$ cat config.mk
export PLATFORM = ihp-sg13g2
export DESIGN_NAME = cpu_interrupt_sequencer
export DESIGN_NICKNAME = d
export VERILOG_FILES = /design/src/rtl/cpu_interrupt_sequencer.sv
export SDC_FILE = /design/constraint.sdc
export NUM_CORES = 1
export LEC_CHECK = 0
export BUFFER_PORTS_ARGS = -buffer_cell sg13g2_buf_4
export CAP_MARGIN = 20
export CORE_AREA = 20 20 83 86
export DETAILED_ROUTE_END_ITERATION = 7
export DIE_AREA = 0 0 103 106
export HOLD_SLACK_MARGIN = 0.15
export PLACE_DENSITY_LB_ADDON = 0.05
export SKIP_CTS_REPAIR_TIMING = 1
export SLEW_MARGIN = 10
export SYNTH_ARGS = -nofsm -noshare
export SYNTH_HDL_FRONTEND = slang
export SYNTH_SLANG_ARGS = --single-unit
export TNS_END_PERCENT = 50
$ cat constraint.sdc
create_clock -name clk -period 0.9 [get_ports clk]
set_clock_uncertainty 0.2 [all_clocks]
set_input_delay 0.135 -clock clk [delete_from_list [all_inputs] [get_ports clk]]
set_output_delay 0.135 -clock clk [all_outputs]
set_load 0.01 [all_outputs]
$ cat src/rtl/cpu_interrupt_sequencer.sv
// cpu_interrupt_sequencer: arbitrates RESET/NMI/IRQ/BRK at instruction
// boundaries and runs the 7-cycle 6502 interrupt entry sequence. The sequence
// pushes PCH/PCL/P, fetches the vector and pulses nmi_clear back to the NMI
// edge detector once the NMI vector is committed.
// Optional build macro NMI_HIJACK_EN: an NMI arriving during cycles 0-4 of an
// IRQ/BRK sequence redirects the vector fetch to the NMI vector.
module cpu_interrupt_sequencer #(
  parameter logic [15:0] VEC_NMI   = 16'hFFFA,
  parameter logic [15:0] VEC_RESET = 16'hFFFC,
  parameter logic [15:0] VEC_IRQ   = 16'hFFFE
) (
  input  logic        clk,
  input  logic        rst_n,
  input  logic        ce,
  input  logic        sync,
  input  logic        brk_op,
  input  logic        nmi_pending,
  input  logic        irq_n,
  input  logic        i_flag,
  output logic        busy,
  output logic [2:0]  seq_cycle,
  output logic        stack_push,
  output logic [1:0]  push_sel,
  output logic        push_b,
  output logic        vec_fetch_lo,
  output logic        vec_fetch_hi,
  output logic [15:0] vector_addr,
  output logic        set_i,
  output logic        nmi_clear
);

  typedef enum logic {IDLE, SEQ} state_t;
  typedef enum logic [1:0] {SRC_RESET, SRC_NMI, SRC_IRQ, SRC_BRK} src_t;

  localparam logic [2:0] LAST_CYCLE = 3'd6;

  state_t     state_q, state_d;
  src_t       src_q, src_d;
  logic [2:0] cyc_q, cyc_d;
  // Remembers that the sequence was entered by BRK so the pushed B bit
  // survives a later switch of the vector source.
  logic       brk_q, brk_d;

  // State register: reset forces the RESET sequence to start immediately.
  // NOTE: sequential state uses non-blocking assignments only; blocking here
  // would make the result depend on process evaluation order.
  always_ff @(posedge clk or negedge rst_n) begin
    if (!rst_n) begin
      state_q <= SEQ;
      src_q   <= SRC_RESET;
      cyc_q   <= 3'd0;
      brk_q   <= 1'b0;
    end else begin
      state_q <= state_d;
      src_q   <= src_d;
      cyc_q   <= cyc_d;
      brk_q   <= brk_d;
    end
  end

  // Next-state: arbitration at sync while idle, cycle counting while in SEQ.
  // NOTE: every variable gets its hold value first so no path infers a latch.
  always_comb begin
    state_d = state_q;
    src_d   = src_q;
    cyc_d   = cyc_q;
    brk_d   = brk_q;
    if (ce) begin
      case (state_q)
        IDLE: begin
          if (sync) begin
            cyc_d = 3'd0;
            if (nmi_pending) begin
              state_d = SEQ;
              src_d   = SRC_NMI;
              brk_d   = 1'b0;
            end else if (!irq_n && !i_flag) begin
              state_d = SEQ;
              src_d   = SRC_IRQ;
              brk_d   = 1'b0;
            end else if (brk_op) begin
              state_d = SEQ;
              src_d   = SRC_BRK;
              brk_d   = 1'b1;
            end
          end
        end
        SEQ: begin
          if (cyc_q == LAST_CYCLE) begin
            state_d = IDLE;
            cyc_d   = 3'd0;
          end else begin
            cyc_d = cyc_q + 3'd1;
          end
`ifdef NMI_HIJACK_EN
          // Late NMI steals the vector of an IRQ/BRK still before its fetch.
          if (nmi_pending && (cyc_q <= 3'd4) &&
              ((src_q == SRC_IRQ) || (src_q == SRC_BRK))) begin
            src_d = SRC_NMI;
          end
`endif
        end
        default: state_d = IDLE;
      endcase
    end
  end

  logic        in_seq;
  logic        push_cyc;
  logic [15:0] vec_base;

  // Output decode: strobes are the state decode qualified by ce.
  always_comb begin
    in_seq    = (state_q == SEQ);
    busy      = in_seq;
    seq_cycle = cyc_q;

    case (src_q)
      SRC_NMI:   vec_base = VEC_NMI;
      SRC_RESET: vec_base = VEC_RESET;
      default:   vec_base = VEC_IRQ;
    endcase
    vector_addr = (in_seq && cyc_q == LAST_CYCLE) ? 16'(vec_base + 16'd1) : vec_base;

    // RESET lets the push cycles elapse as reads only.
    push_cyc   = in_seq && (cyc_q >= 3'd2) && (cyc_q <= 3'd4) && (src_q != SRC_RESET);
    stack_push = ce && push_cyc;
    case (cyc_q)
      3'd3:    push_sel = 2'b01;
      3'd4:    push_sel = 2'b10;
      default: push_sel = 2'b00;
    endcase
    push_b = ce && push_cyc && (cyc_q == 3'd4) && brk_q;

    vec_fetch_lo = ce && in_seq && (cyc_q == 3'd5);
    set_i        = vec_fetch_lo;
    vec_fetch_hi = ce && in_seq && (cyc_q == LAST_CYCLE);
    nmi_clear    = vec_fetch_lo && (src_q == SRC_NMI);
  end

endmodule

; ---- Word-level counts from Yosys, hierarchy flattened
; Index checks and enable logic that the tools add are counted.
; W data, S select, Z words.
[classes]
add_sub_neg = 2
magnitude_cmp = 2
eq_ne = 6
muxes = 18
bitwise_logic = 1
reduce_logical = 19
[ops]
columns = op, count
row1 = $mux W16, 1
row2 = $logic_and A1 B1 Y1, 12
row3 = $pmux W3 S2, 2
row4 = $eq A3 B3 Y1 const B, 3
row5 = $mux W1, 8
row6 = $mux W2, 3
row7 = $mux W3, 2
row8 = $add A4 B2 Y5 const B, 1
row9 = $pmux W2 S2, 1
row10 = $reduce_and A4 Y1, 1
row11 = $add A3 B1 Y3 const B, 1
row12 = $eq A3 B2 Y1 const B, 1
row13 = $ge A3 B2 Y1 const B, 1
row14 = $le A3 B3 Y1 const B, 1
row15 = $reduce_bool A3 Y1, 1
row16 = $eq A2 B1 Y1 const B, 1
row17 = $logic_not A1 Y1, 2
row18 = $logic_not A2 Y1, 1
row19 = $ne A2 B2 Y1 const B, 1
row20 = $pmux W1 S2, 1
row21 = $reduce_and A2 Y1, 1
row22 = $reduce_bool A2 Y1, 1
row23 = $not A1 Y1, 1
[word_totals]
register_bits = 7
in_bits = 8
output_inout_bits = 28
wordCells = 52

; ---- Depth between registers and ports, before layout
; Gate-level depths: netlist (run 1).
[logic_depth]
word_depth = 7
mapped_depth = 4
depth_no_buf = 3

; ---- Worst setup path after synthesis (run 1)
; OpenSTA, ideal clock, no wires.
[synth_path]
path_type = register -> output
start = register cyc_q[2] (netlist: seq_cycle[2])
end = output port nmi_clear
arrival_ps = 705
setup_slack_ps = -140
stages_incl_launch_ff = 4
n_path_buf = 0
path_cell_list = dfrbpq_1 -> nor2b_2 -> and3_1 -> and3_1
[synth_via]
elab_chain_cells = 3
[synth_lines]
columns = element, line
row1 = start: declaration, 39  ; logic [2:0] cyc_q, cyc_d;
row2 = start signal: assignment, 56  ; cyc_q <= cyc_d;
row3 = $eq A3 B3 Y1, 135  ; vec_fetch_lo = ce && in_seq && (cyc_q == 3'd5);
row4 = $logic_and A1 B1 Y1, 135
row5 = named net set_i, 28  ; output logic set_i,
row6 = $logic_and A1 B1 Y1, 138  ; nmi_clear = vec_fetch_lo && (src_q == SRC_NMI);
row7 = end: declaration, 29  ; output logic nmi_clear
; The timed path passes the listed nets, and every way through them passes these cells.

; ---- Worst setup path after layout (run 1)
[layout_path]
start = register cyc_q[2] (netlist: seq_cycle[2])
end = output port nmi_clear
[layout_via]
elab_chain_cells = 3
[layout_lines]
columns = element, line
row1 = $eq A3 B3 Y1, 135
row2 = $logic_and A1 B1 Y1, 135
row3 = $logic_and A1 B1 Y1, 138
; Every way passes these cells.

==> flow_summary.yaml, run 1 <==
detailed_routing:
  dr_total_vias: 578
  wl_metal3_um: 1270
  drt_iter0_markers: 40
  drc: 0
  wl_um: 2450
  vias_per_cell: 4.74
  drtPass1Iterations: 4
  metal2_length_um: 1180
  wl_metal4_um: 6
  drt.antenna.violating_nets: 0
  avgRoutedWirePerCell_um: 20.1
setup_path:
  required_ns: 0.56
  r2r_start: "busy"
  critPathArrivalTime_ns: 0.83
  cpPeakStageDelay_ns: 0.20
  path_cells: "nor2b_2, and3_1, and3_1, buf_4"
  cp-startpoint: "seq_cycle[2]"
  cp_slowest_cell: "dfrbpq_2"
  rr_worst_depth: 4
  r2r_slack_ns: -0.07
  r2r_end: "src_q[1]"
  cp_max_fo: 3
  critPathCapture: "nmi_clear"
  cpMostUsedCell: "and3_1"
  criticalPathCategory: "reg2out"
  critPathLaunchType: "flip-flop"
  end_kind: "output port"
power:
  leakage_nw: 148
  power_w: 0.00188
  vdd_drop_max_v: 0.0105
  p_per_area_nw_per_um2: 1190
timing:
  worstMarginPinSlew_ns: 0.123
  finalCritPeriodShare_pct: 130
  rsz0062_at_grt: "yes"
  fmax_mhz: 856
  maxSlewViolCount: 0
  finalSetupViolCount: 17
  holdWs_ns: -0.0315
  slew_headroom_pct: 95.1
  final-hold-violation-count: 2
  drv_fanout: 0
  min_period_ns: 1.17
  worst_slack_ns: -0.268
logic_synthesis:
  syn_area_um2: 907
  syn_inst: 73
  syn_avg_cell_area_um2: 12.4
  yosysWarningCount: 1
  ys.flop_type: "dfrbpq_1"
  ys_ff_latch: 7
  ys_seq_area_share_pct: 37.8
  yosys.cell_types.count: 22
floorplanning:
  fp.dieW_um: 103
  start_util_pct: 24.0
  die_area_um2: 10900
  die_h_um: 106
  row_count: 16
  core_area_um2: 3770
  taps: 0
  ios: 36
global_route:
  grt_pass1_vias: 616
  grt_max_degree: 8
  grtUsageTotal_pct: 3.35
  grt_pass1_wl_um: 3780
  antenna_found_initial: 0
  grt-ovfl-total: 0
outcome:
  status: "complete, but fails checks"
  violations: "negative hold slack, negative setup slack"
finish:
  synthToLayoutAreaGrowth_pct: 73.8
  final_nets: 131
  layout_commonest_cell: "buf_4"
  diodes: 0
  nFillCells: 251
  drive_above_1_share_pct: 39.3
  layout_common_cells: "18 x buf_4, 16 x buf_1, 13 x tiehi"
clock_network:
  root_buffer: "buf_2"
  clockBufferDepth: 2
  cts_tree: "done"
  htree_levels: 1
  clk_pin_slew_ns: 0.05
  cts_buffers: 3
  clk_latency_ns: 0.16
  clock-sinks: 7
place:
  place.detailed.hpwl_um: 2030
  io_buffers: 22
  pre_cts_ws_ns: -0.118
  gp_congestion: 0.533
min_path:
  hp-class: "in2reg"
run:
  maxCapViolCount: 0
cells by family after synthesis:
family | Yosys count | synth area share, %
other | 1 | 0.800
and+or+nand+nor | 29 | 29.8
AOI/OAI and AO/OA | 14 | 15.2
buffers and inverters | 22 | 16.4
DFF | 7 | 37.8
through the flow:
stage / util [%] / setup TNS [ns] / instance area, um2 / instances
detailed placement: 36.4 / -0.774 / 1370 / 114
floorplan: - / -0.146 / 996 / 85
global route: 41.8 / -3.70 / 1580 / 122
global placement: 36.4 / -0.854 / 1370 / 114
finish: 41.8 / -2.49 / 1580 / 122
CTS: 37.3 / -2.79 / 1410 / 118
routing by layer:
| layer | up-vias | part of all wire (%) | track usage, % |
|---|---|---|---|
| Metal1 | 320 | - | - |
| Metal4 | 0 | 0.24 | 0 |
| Metal2 | 256 | 48 | 8.00 |
| Metal3 | 2 | 52 | 5.73 |
| Metal5 | - | 0 | 0 |
how the worst min path moves through the flow:
stage,startpoint,to,cells past startpoint
after global routing,brk_op,src_q[0],3
after CTS,nmi_pending,src_q[1],2
final,brk_op,src_q[0],3
after floorplan,nmi_pending,src_q[1],1
after detailed placement,brk_q,brk_q,2
after global placement,brk_q,brk_q,2
power by group:
part           internal (W)  switching [W]  total [W]
Sequential         0.000634      0.0000635   0.000698
Combinational      0.000601       0.000440    0.00104
Clock             0.0000692      0.0000751   0.000144
Yosys cell counts (2+ instances only):
cell,n,area (um2)
nor2b_1,4,36.3
buf_1,14,102
o21ai_1,7,63.5
and3_1,3,38.1
dfrbpq_1,7,343
nor2b_2,2,25.4
a21oi_1,3,27.2
nand2_1,5,36.3
nor2_1,5,36.3
a22oi_1,3,32.5
nor3_1,3,27.2
inv_1,7,38.1
flip-flops by register name, summed over array words and instances, names as in the netlist:
name	count
seq_cycle	3
src_q	2
brk_q	1
busy	1
final cells by class:
type                    instances  area, um2  share of cell area [%]
tie cells                      13       94.3                    5.98
clock inverters                 1       5.44                   0.345
multi-input cells              43        455                    28.9
flip-flops and latches          7        348                    22.1
repair buffers                 48        606                    38.4
clock buffers                   3       27.2                    1.73
inverters                       7       39.9                    2.53
critical path, delay by kind of cell, from the launching register on:
family | cells | cell delay, ns
buf+inv | 1 | 0.09
flops | 1 | 0.20
simple gates | 3 | 0.39
No activity file was read; power rests on OpenSTA's default activity.
==> run 2, diff against run 1 <==
==> constraint.sdc (replaced) <==
create_clock -name clk -period 0.9 [get_ports clk]
set_clock_uncertainty 0.2 [all_clocks]
set_input_delay 0.045 -clock clk [delete_from_list [all_inputs] [get_ports clk]]
set_output_delay 0.045 -clock clk [all_outputs]
set_load 0.01 [all_outputs]
==> flow_summary.yaml, run 2 (same netlist as run 1, synthesis figures left out) <==
outcome:
  status: "complete, but fails checks"
  violations: "negative hold slack, negative setup slack"
timing:
  worstMarginPinSlew_ns: 0.131
  fmax_mhz: 938
  rsz0062_at_grt: "yes"
  maxSlewViolCount: 0
  final-hold-violation-count: 3
  finalSetupViolCount: 14
  holdWs_ns: -0.0218
  finalCritPeriodShare_pct: 118
  min_period_ns: 1.07
  drv_fanout: 0
  worst_slack_ns: -0.166
  slew_headroom_pct: 94.8
  setup_total_negative_slack_ns: -1.24
detailed_routing:
  dr_total_vias: 570
  avgRoutedWirePerCell_um: 21.2
  wl_um: 2480
  vias_per_cell: 4.87
  drt.antenna.violating_nets: 0
  drt_iter0_markers: 32
  drtPass1Iterations: 4
  drc: 0
clock_network:
  root_buffer: "buf_2"
  clock-sinks: 7
  clk_latency_ns: 0.15
  clockBufferDepth: 2
  htree_levels: 1
  cts_tree: "done"
  clk_pin_slew_ns: 0.05
  cts_buffers: 3
floorplanning:
  taps: 0
  core_area_um2: 3770
  fp.dieW_um: 103
  row_count: 16
  die_h_um: 106
  die_area_um2: 10900
  ios: 36
  start_util_pct: 24.0
setup_path:
  critPathArrivalTime_ns: 0.82
  path_cells: "nor2b_2, and3_1, and3_1, buf_4"
  rr_worst_depth: 5
  cp_max_fo: 3
  cpMostUsedCell: "and3_1"
  end_kind: "output port"
  r2r_slack_ns: -0.01
  required_ns: 0.65
  cpPeakStageDelay_ns: 0.20
  critPathLaunchType: "flip-flop"
  r2r_end: "seq_cycle[0]"
  cp_slowest_cell: "dfrbpq_2"
  r2r_start: "seq_cycle[2]"
  criticalPathCategory: "reg2out"
finish:
  layout_common_cells: "22 x buf_4, 15 x buf_1, 13 x tiehi"
  synthToLayoutAreaGrowth_pct: 62.2
  largest_reg_flops: 3
  drive_above_1_share_pct: 31.6
  final_cell_count_no_fill: 117
  multiInputGateArea_um2: 437
  nFillCells: 266
  layout_commonest_cell: "buf_4"
  diodes: 0
  final_nets: 126
  regArea_um2: 350
  final_cell_area_um2: 1470
global_route:
  antenna_found_initial: 0
  grt_pass1_wl_um: 3950
  grt_pass1_vias: 619
  grt_max_degree: 8
  grtUsageTotal_pct: 3.42
  grt-ovfl-total: 0
power:
  leakage_nw: 150
  p_per_area_nw_per_um2: 1130
  vdd_drop_max_v: 0.00659
place:
  dpl-instance-area_um2: 1320
  dp.cells: 107
  pre_cts_ws_ns: -0.0152
  gp_congestion: 0.512
  place.detailed.hpwl_um: 2100
  io_buffers: 22
run:
  maxCapViolCount: 0
min_path:
  hp-class: "in2reg"
  min_from: "sync"
  hold-path-cell-count: 4
  hold_end: "seq_cycle[2]"
run 2: area by class of cell:
type / count / area share [%]
multi-input cells: 43 / 29.7
clock buffers: 3 / 1.85
flip-flops and latches: 7 / 23.8
tie cells: 13 / 6.41
repair buffers: 43 / 35.3
inverters: 7 / 2.59
clock inverters: 1 / 0.370
run 2: how the worst max path moves through the flow:
stage | from | endpoint | slack (ns) | cells past startpoint
after floorplan | seq_cycle[2] | nmi_clear | 0.0002 | 3
final | seq_cycle[2] | nmi_clear | -0.17 | 4
after CTS | seq_cycle[2] | nmi_clear | -0.20 | 4
after global routing | seq_cycle[2] | nmi_clear | -0.23 | 4
after detailed placement | seq_cycle[2] | nmi_clear | -0.02 | 4
after global placement | seq_cycle[2] | nmi_clear | -0.02 | 4
run 2: metal layers:
| layer | share of wire, % | vias to the layer above | routed length, um | track usage (%) |
|---|---|---|---|---|
| Metal3 | 50 | 8 | 1230 | 5.56 |
| Metal1 | - | 311 | - | - |
| Metal4 | 1.2 | 0 | 30 | 0 |
| Metal5 | 0 | - | 0 | 0 |
| Metal2 | 49 | 251 | 1220 | 8.55 |
run 2: power by group:
| part | internal (W) | total (W) | switching, W |
|---|---|---|---|
| clock network | 0.0000691 | 0.000142 | 0.0000723 |
| registers | 0.000638 | 0.000712 | 0.0000734 |
| logic | 0.000419 | 0.000808 | 0.000389 |
run 2: critical path: cells and delay by family (launching register included):
kind / cells / cell delay, ns
and+or+nand+nor: 3 / 0.38
DFF: 1 / 0.20
buffers and inverters: 1 / 0.09
run 2: stage by stage:
stage                     util [%]  total power [W]  hold slack [ns]
after floorplan                  -          0.00105          -0.0758
after global placement        34.9          0.00149           0.0196
after detailed placement      34.9          0.00148           0.0196
after CTS                     35.7          0.00162           -0.130
after global routing          39.0          0.00181          -0.0182
final                         39.0          0.00166          -0.0218
